## src/rtl/led_mode_ctrl_pkg.sv

```systemverilog
// Shared game-phase encoding and LED display mode constants for the table-tennis sequencer.
// The helper maps a game phase to the one-hot display mode shown in that phase.
package led_mode_ctrl_pkg;

    typedef enum logic [1:0] {
        ST_SERVE = 2'd0,
        ST_RALLY = 2'd1,
        ST_SHOW  = 2'd2,
        ST_OVER  = 2'd3
    } state_t;

    localparam logic [3:0] LED_SCORE = 4'b1000;
    localparam logic [3:0] LED_RIGHT = 4'b0100;
    localparam logic [3:0] LED_TRACK = 4'b0010;
    localparam logic [3:0] LED_BLINK = 4'b0001;

    function automatic logic [3:0] led_of(input state_t s);
        case (s)
            ST_SERVE: return LED_RIGHT;
            ST_RALLY: return LED_TRACK;
            ST_SHOW:  return LED_SCORE;
            ST_OVER:  return LED_BLINK;
            default:  return LED_RIGHT;
        endcase
    endfunction

endpackage

```

## src/rtl/led_mode_ctrl_hold.sv

```systemverilog
// Loadable down-counter that stops at zero; done is high while the count is zero.
// Load takes effect on the next edge and has priority over the decrement; no backpressure.
module hold_timer #(
    parameter int W = 4
) (
    input  logic         clk,
    input  logic         rst_n,
    input  logic         load,
    input  logic [W-1:0] load_val,
    output logic         done
);

    logic [W-1:0] cnt_q, cnt_d;

    always_comb begin
        cnt_d = cnt_q;
        if (load) begin
            cnt_d = load_val;
        end else if (cnt_q != '0) begin
            cnt_d = cnt_q - 1'b1;
        end
    end

    always_ff @(posedge clk or negedge rst_n) begin
        if (!rst_n) begin
            cnt_q <= '0;
        end else begin
            cnt_q <= cnt_d;
        end
    end

    assign done = (cnt_q == '0);

endmodule

```

## src/rtl/led_mode_ctrl.sv

```systemverilog
// Table-tennis game sequencer: tracks serve/rally/score-hold/game-over, scores and serve right.
// All outputs registered, one-cycle latency from event to outputs; events are pulses, no backpressure.
module led_mode_ctrl
    import led_mode_ctrl_pkg::*;
#(
    parameter int SCORE_HOLD = 100_000_000,
    parameter int WIN_POINTS = 11,
    parameter int SERVE_SWAP = 2
) (
    input  logic       clk,
    input  logic       rst_n,
    input  logic       serve_go,
    input  logic       point,
    input  logic       point_to_a,
    input  logic       new_game,
    output logic [3:0] led_control,
    output logic [3:0] score,
    output logic       right,
    output logic [3:0] score_a,
    output logic [3:0] score_b,
    output logic       game_over
);

    localparam int HW = $clog2(SCORE_HOLD + 1);
    localparam int SW = (SERVE_SWAP > 1) ? $clog2(SERVE_SWAP) : 1;
    localparam logic [HW-1:0] HOLD_LOAD = HW'(SCORE_HOLD - 1);
    localparam logic [SW-1:0] SWAP_LAST = SW'(SERVE_SWAP - 1);
    localparam logic [3:0]    WIN       = 4'(WIN_POINTS);

    state_t        state_q, state_d;
    logic [3:0]    led_q, score_q, score_d, sa_q, sa_d, sb_q, sb_d;
    logic          right_q, right_d, over_q;
    logic [SW-1:0] swap_q, swap_d;
    logic          hold_load, hold_done;
    logic [HW-1:0] hold_val;

    hold_timer #(.W(HW)) u_hold (
        .clk      (clk),
        .rst_n    (rst_n),
        .load     (hold_load),
        .load_val (hold_val),
        .done     (hold_done)
    );

    always_comb begin
        state_d   = state_q;
        score_d   = score_q;
        sa_d      = sa_q;
        sb_d      = sb_q;
        right_d   = right_q;
        swap_d    = swap_q;
        hold_load = 1'b0;
        hold_val  = HOLD_LOAD;
        if (new_game) begin
            state_d   = ST_SERVE;
            score_d   = 4'd0;
            sa_d      = 4'd0;
            sb_d      = 4'd0;
            right_d   = 1'b1;
            swap_d    = '0;
            hold_load = 1'b1;
            hold_val  = '0;
        end else begin
            case (state_q)
                ST_SERVE: if (serve_go) state_d = ST_RALLY;
                ST_RALLY: begin
                    if (point) begin
                        state_d   = ST_SHOW;
                        hold_load = 1'b1;
                        if (point_to_a) begin
                            sa_d    = sa_q + 4'd1;
                            score_d = sa_q + 4'd1;
                        end else begin
                            sb_d    = sb_q + 4'd1;
                            score_d = sb_q + 4'd1;
                        end
                        // Serve right flips on the same edge the swap count wraps.
                        if (swap_q == SWAP_LAST) begin
                            swap_d  = '0;
                            right_d = ~right_q;
                        end else begin
                            swap_d  = swap_q + 1'b1;
                        end
                    end
                end
                ST_SHOW: if (hold_done) state_d = (score_q == WIN) ? ST_OVER : ST_SERVE;
                default: state_d = state_q;
            endcase
        end
    end

    always_ff @(posedge clk or negedge rst_n) begin
        if (!rst_n) begin
            state_q <= ST_SERVE;
            led_q   <= LED_RIGHT;
            score_q <= 4'd0;
            sa_q    <= 4'd0;
            sb_q    <= 4'd0;
            right_q <= 1'b1;
            swap_q  <= '0;
            over_q  <= 1'b0;
        end else begin
            state_q <= state_d;
            led_q   <= led_of(state_d);
            score_q <= score_d;
            sa_q    <= sa_d;
            sb_q    <= sb_d;
            right_q <= right_d;
            swap_q  <= swap_d;
            over_q  <= (state_d == ST_OVER);
        end
    end

    assign led_control = led_q;
    assign score       = score_q;
    assign right       = right_q;
    assign score_a     = sa_q;
    assign score_b     = sb_q;
    assign game_over   = over_q;

endmodule
```

## config.mk

```make
export PLATFORM = ihp-sg13g2
export DESIGN_NAME = led_mode_ctrl
export DESIGN_NICKNAME = d
export VERILOG_FILES = /design/src/rtl/led_mode_ctrl_pkg.sv /design/src/rtl/led_mode_ctrl_hold.sv /design/src/rtl/led_mode_ctrl.sv
export SDC_FILE = /design/constraint.sdc
export NUM_CORES = 1
export LEC_CHECK = 0
export ABC_AREA = 1
export ABC_CLOCK_PERIOD_IN_PS = 4950
export BUFFER_PORTS_ARGS = -buffer_cell sg13g2_buf_2
export CAP_MARGIN = 20
export CORE_MARGIN = 20
export CORE_UTILIZATION = 53
export CTS_CLUSTER_DIAMETER = 50
export DETAILED_ROUTE_END_ITERATION = 12
export HOLD_SLACK_MARGIN = 0.08
export PLACE_DENSITY = 0.85
export SYNTH_ARGS = -nofsm -noshare
export SYNTH_HDL_FRONTEND = slang
export SYNTH_HIERARCHICAL = 1
export SYNTH_SLANG_ARGS = --single-unit
```

## constraint.sdc

```tcl
create_clock -name clk -period 4.95 [get_ports clk]
set_clock_uncertainty 0.15 [all_clocks]
set_input_delay 0.99 -clock clk [delete_from_list [all_inputs] [get_ports clk]]
set_output_delay 0.99 -clock clk [all_outputs]
set_load 0.02 [all_outputs]
```

==> flow_summary.toml, run 1 <==
[critical_path]
worst_path_dominant_cell_family = "buffers and inverters"
crit_fanout = 8
critPathRequiredTime_ns = 4.91
critPathCaptureType = "flip-flop"
worstPathCellList = "buf_2 > nand3b_1 > nand2_2 > inv_1 > buf_1 > buf_1 > buf_1 > o21ai_1 > a21oi_1"
critPathKind = "in2reg"
crit_path_max_incr_delay_ns = 0.31
reg2reg_from = "u_hold/cnt_q[0]"
r2r_slack_ns = 2.79
cp-start-kind = "primary input"
critical_path_buf_inv_count = 5
worstPathArrival_ns = 2.15
worst_r2r_endpoint = "u_hold/cnt_q[7]"
reg2reg_depth = 10
slowest_stage = "nand3b_1"
crit_top_cell = "buf_1"

[pwr]
power.total_uw = 801.2
powerDensity_mw_per_mm2 = 160.6
leakage_uw = 0.2069
ir_drop_mv = 1.683

[grt]
grt_use_metal3_pct = 9.597
grt.overflow.total = 0
antenna_found_initial = 0
grt_usage_pct = 6.338
grtUsagemetal4_pct = 0.05382
grt_pass1_vias = 2176
grt_max_degree = 9
metal2_usage_pct = 16.60
busiest_layer = "Metal2"
grt_pass1_wl_mm = 12.79

[drt]
wl_per_cell_um = 20.77
viasPerCell = 5.796
vias = 2156
drt_iter0_markers = 120
antenna_left = 0
wirelength_mm = 7.728
dr_wl_metal3_mm = 3.239
metal4_length_um = 344
metal2_length_mm = 4.133
drc = 0
drt-pass1-iter-count = 6

[worst_hold_path]
hold_end = "right"
min_from = "right"
worstHoldPathCells = 2
hold_path_class = "reg2reg"

[floorplan]
fp.dieArea_mm2 = 0.01756
die_y_um = 132.5
rows = 23
core-area_mm2 = 0.008012
die_w_um = 132.5
start_util_pct = 56.63
tapCellCount = 0
boundaryPins = 24

[place]
io_buffer_count = 23
gp_congestion = 0.5107
hpwl_mm = 6.042

[clock_tree]
cts_tree = "built"
clkTransAtPathRegs_ns = 0.04
cts_root_buffer = "buf_4"
cts-resized-gates = 0
ctsHoldBuffers = 0
numCtsBuffers = 9
clock-sinks = 47
insertion_delay_ns = 0.23
cts_setup_buffers = 0
clock_path_buffers = 2
htree_levels = 3

[synthesis]
yosysUniqueCellTypes = 25
ys_ff_latch = 47
syn_area_mm2 = 0.004538
ys_seq_area_share_pct = 50.74
synth-warning-count = 4
avgSynthCellArea_um2 = 14.18
synthCells = 320

[final_layout]
multi_input_area_mm2 = 0.001851
drive_gt1_share_pct = 12.10
n_antenna_cell = 0
fillers = 445
final_nets = 379
regArea_mm2 = 0.002302
syn_to_final_growth_pct = 9.956

[timing]
setup_viol = 0
slew_violations = 0
timing.final.hold_violations = 0
worst_slew_pin_slew_ns = 0.4684
fin_setup_tns_ns = 0
rsz0062_at_grt = "false"
max_freq_mhz = 456.3
drv_fanout = 0
slew_headroom_pct = 81.32
post-route-period-util_pct = 44.27
min_period_ns = 2.191

[outcome]
status = "completed"

[flow_run]
maxCapViolCount = 0
-- metal layers --
metal | vias up | share of wire (%)
Metal5 | - | 0.14
Metal4 | 3 | 4.5
Metal3 | 67 | 42
Metal2 | 926 | 53
Metal1 | 1160 | -
-- Yosys cell counts (all sizes together) --
cell type | instances | area (um^2)
a21o | 1 | 12.70
a21oi | 18 | 163.3
a22oi | 1 | 10.85
buf | 8 | 88.91
dfrbpq | 47 | 2302
inv | 50 | 288.5
nand2 | 79 | 580.6
nand2b | 5 | 45.36
nand3 | 18 | 163.3
nand3b | 3 | 38.10
nand4 | 7 | 76.20
nor2 | 28 | 221.4
nor2b | 3 | 27.22
nor3 | 10 | 97.98
nor4 | 2 | 21.77
o21ai | 32 | 290.3
tielo | 1 | 7.258
xnor2 | 7 | 101.6
-- state kept, by name, summed over array words and instances (netlist names) --
signal        cells
right             1
state_q           2
score_a           4
swap_q            1
u_hold/cnt_q     27
score             4
led_control       3
game_over         1
score_b           4
-- report_power, final --
part / switching [uW] / total (uW) / internal [uW]
logic: 56.3 / 88.8 / 32.4
clock network: 82.1 / 150 / 67.5
registers: 13.5 / 563 / 549
-- logic make-up (layout without fill, tap and decap cells) --
| group | Yosys count | after routing | synth area share [%] |
|---|---|---|---|
| AOI/OAI and AO/OA | 52 | 52 | 10.52 |
| DFF | 47 | 47 | 50.74 |
| other | 1 | 8 | 0.1599 |
| buffers and inverters | 58 | 103 | 8.317 |
| xor gates and xnor gates | 7 | 7 | 2.239 |
| and+or+nand+nor | 155 | 155 | 28.03 |
-- cell type report --
cell class              count  share of cell area [%]
flip-flops and latches     47                   46.15
clock buffers               9                   2.618
inverters                  50                   5.782
multi-input cells         214                   37.09
clock inverters             1                  0.1091
repair buffers             43                   7.091
tie cells                   8                   1.164
-- worst max-delay path by stage --
stage / slack (ns) / end / from / cells after the start
2_1_floorplan: 2.82 / u_hold/cnt_q[11] / new_game / 8
3_3_place_gp: 2.63 / u_hold/cnt_q[8] / point / 9
3_5_place_dp: 2.54 / u_hold/cnt_q[8] / point / 9
4_1_cts: 2.77 / u_hold/cnt_q[6] / u_hold/cnt_q[0] / 10
5_1_grt: 2.56 / u_hold/cnt_q[7] / u_hold/cnt_q[0] / 10
6_report: 2.76 / u_hold/cnt_q[7] / point / 9
-- per-stage QoR --
| step | instances | setup slack, ns | hold slack, ns | instance area, um^2 | util (%) |
|---|---|---|---|---|---|
| after floorplan | 327 | 2.822 | 0.1141 | 4589 | - |
| after global placement | 362 | 2.629 | 0.1336 | 4854 | 60.58 |
| after detailed placement | 362 | 2.545 | 0.1332 | 4854 | 60.58 |
| after CTS | 372 | 2.772 | 0.1453 | 4990 | 62.27 |
| after global routing | 372 | 2.560 | 0.1613 | 4990 | 62.27 |
| final | 372 | 2.759 | 0.1456 | 4990 | 62.27 |
-- tightest hold or removal path: cells and delay by family, from the launching register on --
| kind | cells | cell delay (ns) |
|---|---|---|
| AND/OR/NAND/NOR | 1 | 0.03 |
| flip-flops | 1 | 0.18 |
| AO/OA/AOI/OAI | 1 | 0.05 |
-- placed cells by master, fill, tap and decap left out, types with 3 or more instances in the layout --
cell type / n
nand2_1: 77
dfrbpq_1: 47
inv_1: 46
o21ai_1: 32
nor2_1: 23
buf_2: 23
buf_1: 20
nand3_1: 18
a21oi_1: 18
nor3_1: 9
buf_4: 9
tielo: 8
nand4_1: 7
xnor2_1: 7
nand2b_1: 5
nor2_2: 5
nand3b_1: 3
inv_2: 3
nor2b_1: 3
(Power assumes the default switching activity.)
==> run 2, diff against run 1 <==
--- a/config.mk
+++ b/config.mk
@@ -5,8 +5,8 @@
 export SDC_FILE = /design/constraint.sdc
 export NUM_CORES = 1
 export LEC_CHECK = 0
-export ABC_AREA = 1
-export ABC_CLOCK_PERIOD_IN_PS = 4950
+export ABC_AREA = 0
+export ABC_CLOCK_PERIOD_IN_PS = 1900
 export BUFFER_PORTS_ARGS = -buffer_cell sg13g2_buf_2
 export CAP_MARGIN = 20
 export CORE_MARGIN = 20
@@ -14,7 +14,7 @@
 export CTS_CLUSTER_DIAMETER = 50
 export DETAILED_ROUTE_END_ITERATION = 12
 export HOLD_SLACK_MARGIN = 0.08
-export PLACE_DENSITY = 0.85
+export PLACE_DENSITY = 0.88
 export SYNTH_ARGS = -nofsm -noshare
 export SYNTH_HDL_FRONTEND = slang
 export SYNTH_HIERARCHICAL = 1
==> constraint.sdc (replaced) <==
create_clock -name clk -period 1.9 [get_ports clk]
set_clock_uncertainty 0.15 [all_clocks]
set_input_delay 0.38 -clock clk [delete_from_list [all_inputs] [get_ports clk]]
set_output_delay 0.38 -clock clk [all_outputs]
set_load 0.02 [all_outputs]
==> run 2 against run 1 <==
  * Area after synthesis increased by 7.2%
  * Sequential share of layout area decreased by 2.7 points
  * Clock power increased to 2.6 times the previous value
  * Synthesized cell count decreased by 9.4%
==> flow_summary.toml, run 2 <==
[place]
placedCellCount = 335
hpwl_mm = 6.099
gp_congestion = 0.4928
io_buffer_count = 23

[synthesis]
yosys.area.top_type_share_pct = 47.35
yosysMostFrequentCell = "dfrbpq_1"
synth-main-ff-cell = "dfrbpq_1"
ys_ff_latch = 47
syn_area_mm2 = 0.004863
yosysUniqueCellTypes = 35
synth.largest_area_cell = "dfrbpq_1"
ys_seq_area_share_pct = 47.35
synth-warning-count = 4
ys_top_cells_by_count = "dfrbpq_1 (47), nor2_1 (26), xnor2_1 (20), nand2_1 (19), nand3_1 (19)"
synthCells = 290
synth_area_leaders = "dfrbpq_1 (47%), xnor2_1 (6.0%), nor2_1 (3.9%)"
avgSynthCellArea_um2 = 16.77

[grt]
grt_max_degree = 9
grt_usage_pct = 6.327
grt_pass1_wl_mm = 13.14
grt_pass1_vias = 2228
grt.overflow.total = 0
antenna_found_initial = 0

[floorplan]
fp.dieArea_mm2 = 0.01844
boundaryPins = 24
tapCellCount = 0
die_w_um = 135.8
start_util_pct = 56.11
die_y_um = 135.8
core-area_mm2 = 0.008666
rows = 24

[timing]
rsz0062_at_grt = "false"
worst_slew_pin_slew_ns = 0.2773
holdWs_ns = 0.1719
min_period_ns = 1.677
max_freq_mhz = 596.4
timing.final.hold_violations = 0
slew_headroom_pct = 88.94
post-route-period-util_pct = 88.25
slew_violations = 0
fin_setup_tns_ns = 0
drv_fanout = 0
setup_viol = 0

[critical_path]
reg2reg_depth = 7
crit_path_max_incr_delay_ns = 0.26
worst_r2r_endpoint = "u_hold/cnt_q[9]"
critPathCaptureType = "flip-flop"
critPathRequiredTime_ns = 1.87
crit_fanout = 8
cp.depth = 7
reg2reg_from = "u_hold/cnt_q[16]"
critPathKind = "reg2reg"
worst_path_dominant_cell_family = "simple AND/OR/NAND/NOR gates"
worstPathCellList = "nor4_2 > and4_2 > nand3_1 > inv_2 > buf_1 > nor3_1 > a21o_1"
timing.critical_path.to = "u_hold/cnt_q[9]"
critical_path_buf_inv_count = 2
worstPathArrival_ns = 1.64
critPathLaunch = "u_hold/cnt_q[16]"
slowest_stage = "and4_2"
r2r_slack_ns = 0.22
cp-start-kind = "flip-flop"

[pwr]
powerDensity_mw_per_mm2 = 394.0
ir_drop_mv = 2.310
leakage_uw = 0.2360

[clock_tree]
cts_tree = "built"
clock-sinks = 47
htree_levels = 3
ctsHoldBuffers = 0
numCtsBuffers = 9
clock_path_buffers = 2
insertion_delay_ns = 0.23
cts_setup_buffers = 0
cts-resized-gates = 0
cts_root_buffer = "buf_4"
clkTransAtPathRegs_ns = 0.05

[final_layout]
n_antenna_cell = 0
final_common_cell = "dfrbpq_1"
multi_input_area_mm2 = 0.002295
drive_gt1_share_pct = 13.04
fillers = 451
layout.cells.non_filler = 345
largest_reg_flops = 27
syn_to_final_growth_pct = 8.918
post-route-util_pct = 61.12
final_nets = 352
final_cell_mix = "dfrbpq_1 (47), buf_1 (28), nor2_1 (26)"
top_register = "u_hold/cnt_q"
regArea_mm2 = 0.002302

[drt]
wirelength_mm = 8.051
antenna_left = 0
wl_per_cell_um = 23.34
dr_wl_metal3_mm = 3.392
drc = 0
vias = 2178
metal4_length_um = 168
metal2_length_mm = 4.490
drt_iter0_markers = 138
drt-pass1-iter-count = 4
viasPerCell = 6.313

[worst_hold_path]
hold_path_class = "reg2reg"
worstHoldPathCells = 2

[outcome]
status = "completed"

[flow_run]
maxCapViolCount = 0
## run 2: cell count changes after synthesis, sizes merged, moves of 6 or more
cell	previous run	this run
nand2	79	19
inv	50	16
o21ai	32	15
xnor2	7	20
a21o	1	12
mux2	0	10
nor3	10	20
nor4	2	9
or4	0	6
## run 2: cell type report
cell class / instances / share of cell area [%]
multi-input cells: 213 / 43.34
repair buffers: 51 / 7.777
clock buffers: 9 / 2.467
tie cells: 8 / 1.096
clock inverters: 1 / 0.1028
inverters: 16 / 1.747
flip-flops and latches: 47 / 43.47
## run 2: worst reg2reg max path, stage delays in order, from the launching register on
cell      delay (ns)
dfrbpq_1        0.23
nor4_2          0.24
and4_2          0.26
nand3_1         0.16
inv_2           0.12
buf_1           0.20
nor3_1          0.09
a21o_1          0.11
## run 2: cells by family after synthesis
logic type	Yosys count	synth area share [%]
flip-flops	47	47.35
buffers and inverters	29	5.299
other	1	0.1493
AO/OA/AOI/OAI	48	10.29
XOR/XNOR	25	7.463
AND/OR/NAND/NOR	130	25.67
multiplexers	10	3.769
## run 2: routing by layer
metal / share of wire [%] / track usage, %
Metal2: 56 / 16.56
Metal3: 42 / 9.603
Metal4: 2.1 / 0
Metal5: 0 / 0
## run 2: worst min path at each step
| stage | start | to | slack [ns] |
|---|---|---|---|
| after global placement | score[2] | score[2] | 0.16 |
| after floorplan | u_hold/cnt_q[20] | u_hold/cnt_q[20] | 0.14 |
| final | score[2] | score[2] | 0.17 |
| after CTS | score[2] | score[2] | 0.18 |
| after detailed placement | score[2] | score[2] | 0.16 |
| after global routing | serve_go | led_control[1] | 0.19 |
## run 2: power by group
part / total, uW / switching (uW) / internal [uW]
Combinational: 223 / 124 / 99.5
Clock: 384 / 208 / 176
Sequential: 1480 / 55.2 / 1420
## run 2: per-stage QoR
stage	area (um^2)	worst slack, ns	total power, uW
finish	5296	0.2233	2087
global route	5296	0.1252	2158
CTS	5296	0.2450	2098
detailed placement	5160	0.2462	1715
global placement	5160	0.2525	1702
floorplan	4913	0.3034	1644
==> run 3, diff against run 2 <==
--- a/config.mk
+++ b/config.mk
@@ -6,15 +6,16 @@
 export NUM_CORES = 1
 export LEC_CHECK = 0
 export ABC_AREA = 0
-export ABC_CLOCK_PERIOD_IN_PS = 1900
+export ABC_CLOCK_PERIOD_IN_PS = 1650
 export BUFFER_PORTS_ARGS = -buffer_cell sg13g2_buf_2
 export CAP_MARGIN = 20
+export CORE_ASPECT_RATIO = 1.2
 export CORE_MARGIN = 20
 export CORE_UTILIZATION = 53
 export CTS_CLUSTER_DIAMETER = 50
 export DETAILED_ROUTE_END_ITERATION = 12
 export HOLD_SLACK_MARGIN = 0.08
-export PLACE_DENSITY = 0.88
+export PLACE_DENSITY = 0.85
 export SYNTH_ARGS = -nofsm -noshare
 export SYNTH_HDL_FRONTEND = slang
 export SYNTH_HIERARCHICAL = 1
==> constraint.sdc (replaced) <==
create_clock -name clk -period 1.65 [get_ports clk]
set_clock_uncertainty 0.15 [all_clocks]
set_input_delay 0.33 -clock clk [delete_from_list [all_inputs] [get_ports clk]]
set_output_delay 0.33 -clock clk [all_outputs]
set_load 0.02 [all_outputs]
==> run 3 against run 2 <==
  * Clock-buffer cell count unchanged
  * Final area increased by 0.48%
  * Worst hold slack got worse by 0.014 ns
  * Highest routed layer unchanged
  * Register-to-register slack got worse by 0.11 ns
  * Critical endpoint is now u_hold/cnt_q[14]
==> flow_summary.toml, run 3 (synthesis results as in run 2) <==
[final_layout]
n_antenna_cell = 0
final_common_cell = "dfrbpq_1"
post-route-util_pct = 60.02
top_register = "u_hold/cnt_q"
drive_gt1_share_pct = 14.78
final_cell_mix = "dfrbpq_1 (47), buf_2 (28), nor2_1 (26)"
largest_reg_flops = 27
syn_to_final_growth_pct = 9.440
layout.cells.non_filler = 345
final_nets = 352

[grt]
grt.overflow.total = 0
antenna_found_initial = 0
grt_pass1_vias = 2140
grt_max_degree = 9
grt_usage_pct = 6.127
grt_pass1_wl_mm = 12.84

[timing]
timing.final.hold_violations = 0
fin_setup_tns_ns = 0
slew_headroom_pct = 89.70
drv_fanout = 0
rsz0062_at_grt = "false"
worst_slew_pin_slew_ns = 0.2582
setup_ws_ns = 0.1139
post-route-period-util_pct = 93.10
slew_violations = 0
min_period_ns = 1.536
setup_viol = 0
max_freq_mhz = 651.0

[place]
io_buffer_count = 23
dp_slack_ns = 0.08103
hpwl_mm = 6.072
placedCellCount = 335
gp_congestion = 0.5098

[critical_path]
timing.critical_path.to = "u_hold/cnt_q[14]"
worstPathArrival_ns = 1.50
worst_r2r_endpoint = "u_hold/cnt_q[14]"
critPathLaunch = "u_hold/cnt_q[0]"
cp-start-kind = "flip-flop"
r2r_slack_ns = 0.11
critPathCaptureType = "flip-flop"
critPathKind = "reg2reg"
worstPathCellList = "or4_1 > buf_1 > nor2_1 > nand3_1 > a221oi_1 > a21o_1"
critPathRequiredTime_ns = 1.61
reg2reg_from = "u_hold/cnt_q[0]"
reg2reg_depth = 6
crit_path_max_incr_delay_ns = 0.30
slowest_stage = "or4_1"
crit_fanout = 7

[drt]
wirelength_mm = 7.921
drt-pass1-iter-count = 4
drc = 0
dr_wl_metal3_mm = 3.085
viasPerCell = 6.435
metal2_length_mm = 4.337
antenna_left = 0
metal4_length_um = 498
vias = 2220
drt_iter0_markers = 131
wl_per_cell_um = 22.96

[floorplan]
start_util_pct = 54.84
rows = 27
tapCellCount = 0
fp.dieArea_mm2 = 0.01847
die_y_um = 144.9
core-area_mm2 = 0.008867
boundaryPins = 24
die_w_um = 127.4

[clock_tree]
clock-sinks = 47
insertion_delay_ns = 0.23
ctsHoldBuffers = 0
htree_levels = 3
clkTransAtPathRegs_ns = 0.04
cts_root_buffer = "buf_4"
numCtsBuffers = 9
cts_tree = "built"
clock_path_buffers = 2

[pwr]
leakage_uw = 0.2444
power.total_uw = 2400
ir_drop_mv = 4.483
powerDensity_mw_per_mm2 = 451.0

[flow_run]
maxCapViolCount = 0

[outcome]
status = "completed"

[worst_hold_path]
min_from = "serve_go"
worstHoldPathCells = 3
hold_path_class = "in2reg"
==> run 3: how the worst min path moves through the flow <==
stage / endpoint / slack [ns]
3_5_place_dp: score[0] / 0.16
3_3_place_gp: score[2] / 0.15
6_report: led_control[1] / 0.16
5_1_grt: led_control[1] / 0.14
2_1_floorplan: u_hold/cnt_q[20] / 0.14
4_1_cts: led_control[1] / 0.14
==> run 3: layout make-up <==
type | count | area (um^2)
clock buffers | 9 | 130.6
flip-flops and latches | 47 | 2302
repair buffers | 51 | 437.3
tie cells | 8 | 58.06
inverters | 16 | 92.53
clock inverters | 1 | 5.443
multi-input cells | 213 | 2295
fillers | 481 | 3545
==> run 3: power breakdown <==
part	internal, uW	switching [uW]	total [uW]
Clock	202	239	441
Combinational	118	140	258
Sequential	1640	60.4	1700
==> run 3: metal layers <==
metal	share of wire, %	GRT usage [%]
Metal2	55	16.94
Metal4	6.3	0.04974
Metal3	39	8.447
Metal5	0	0
==> run 3: through the flow <==
stage,instance area (um^2),hold slack (ns)
2_1_floorplan,4913,0.1359
3_3_place_gp,5186,0.1465
3_5_place_dp,5186,0.1577
4_1_cts,5322,0.1415
5_1_grt,5322,0.1394
6_report,5322,0.1575
==> run 3: critical path: cells and delay by family (launching register included) <==
family / cells / cell delay [ns]
AO/OA/AOI/OAI: 2 / 0.26
flip-flops: 1 / 0.22
AND/OR/NAND/NOR: 3 / 0.62
buffers and inverters: 1 / 0.17
==> run 3: timing repair <==
item                                    in CTS  in global routing
setup buffers                                0                  0
resized for setup                            0                  0
endpoints found under the setup margin       0                  1
hold endpoints to repair                     0                  0
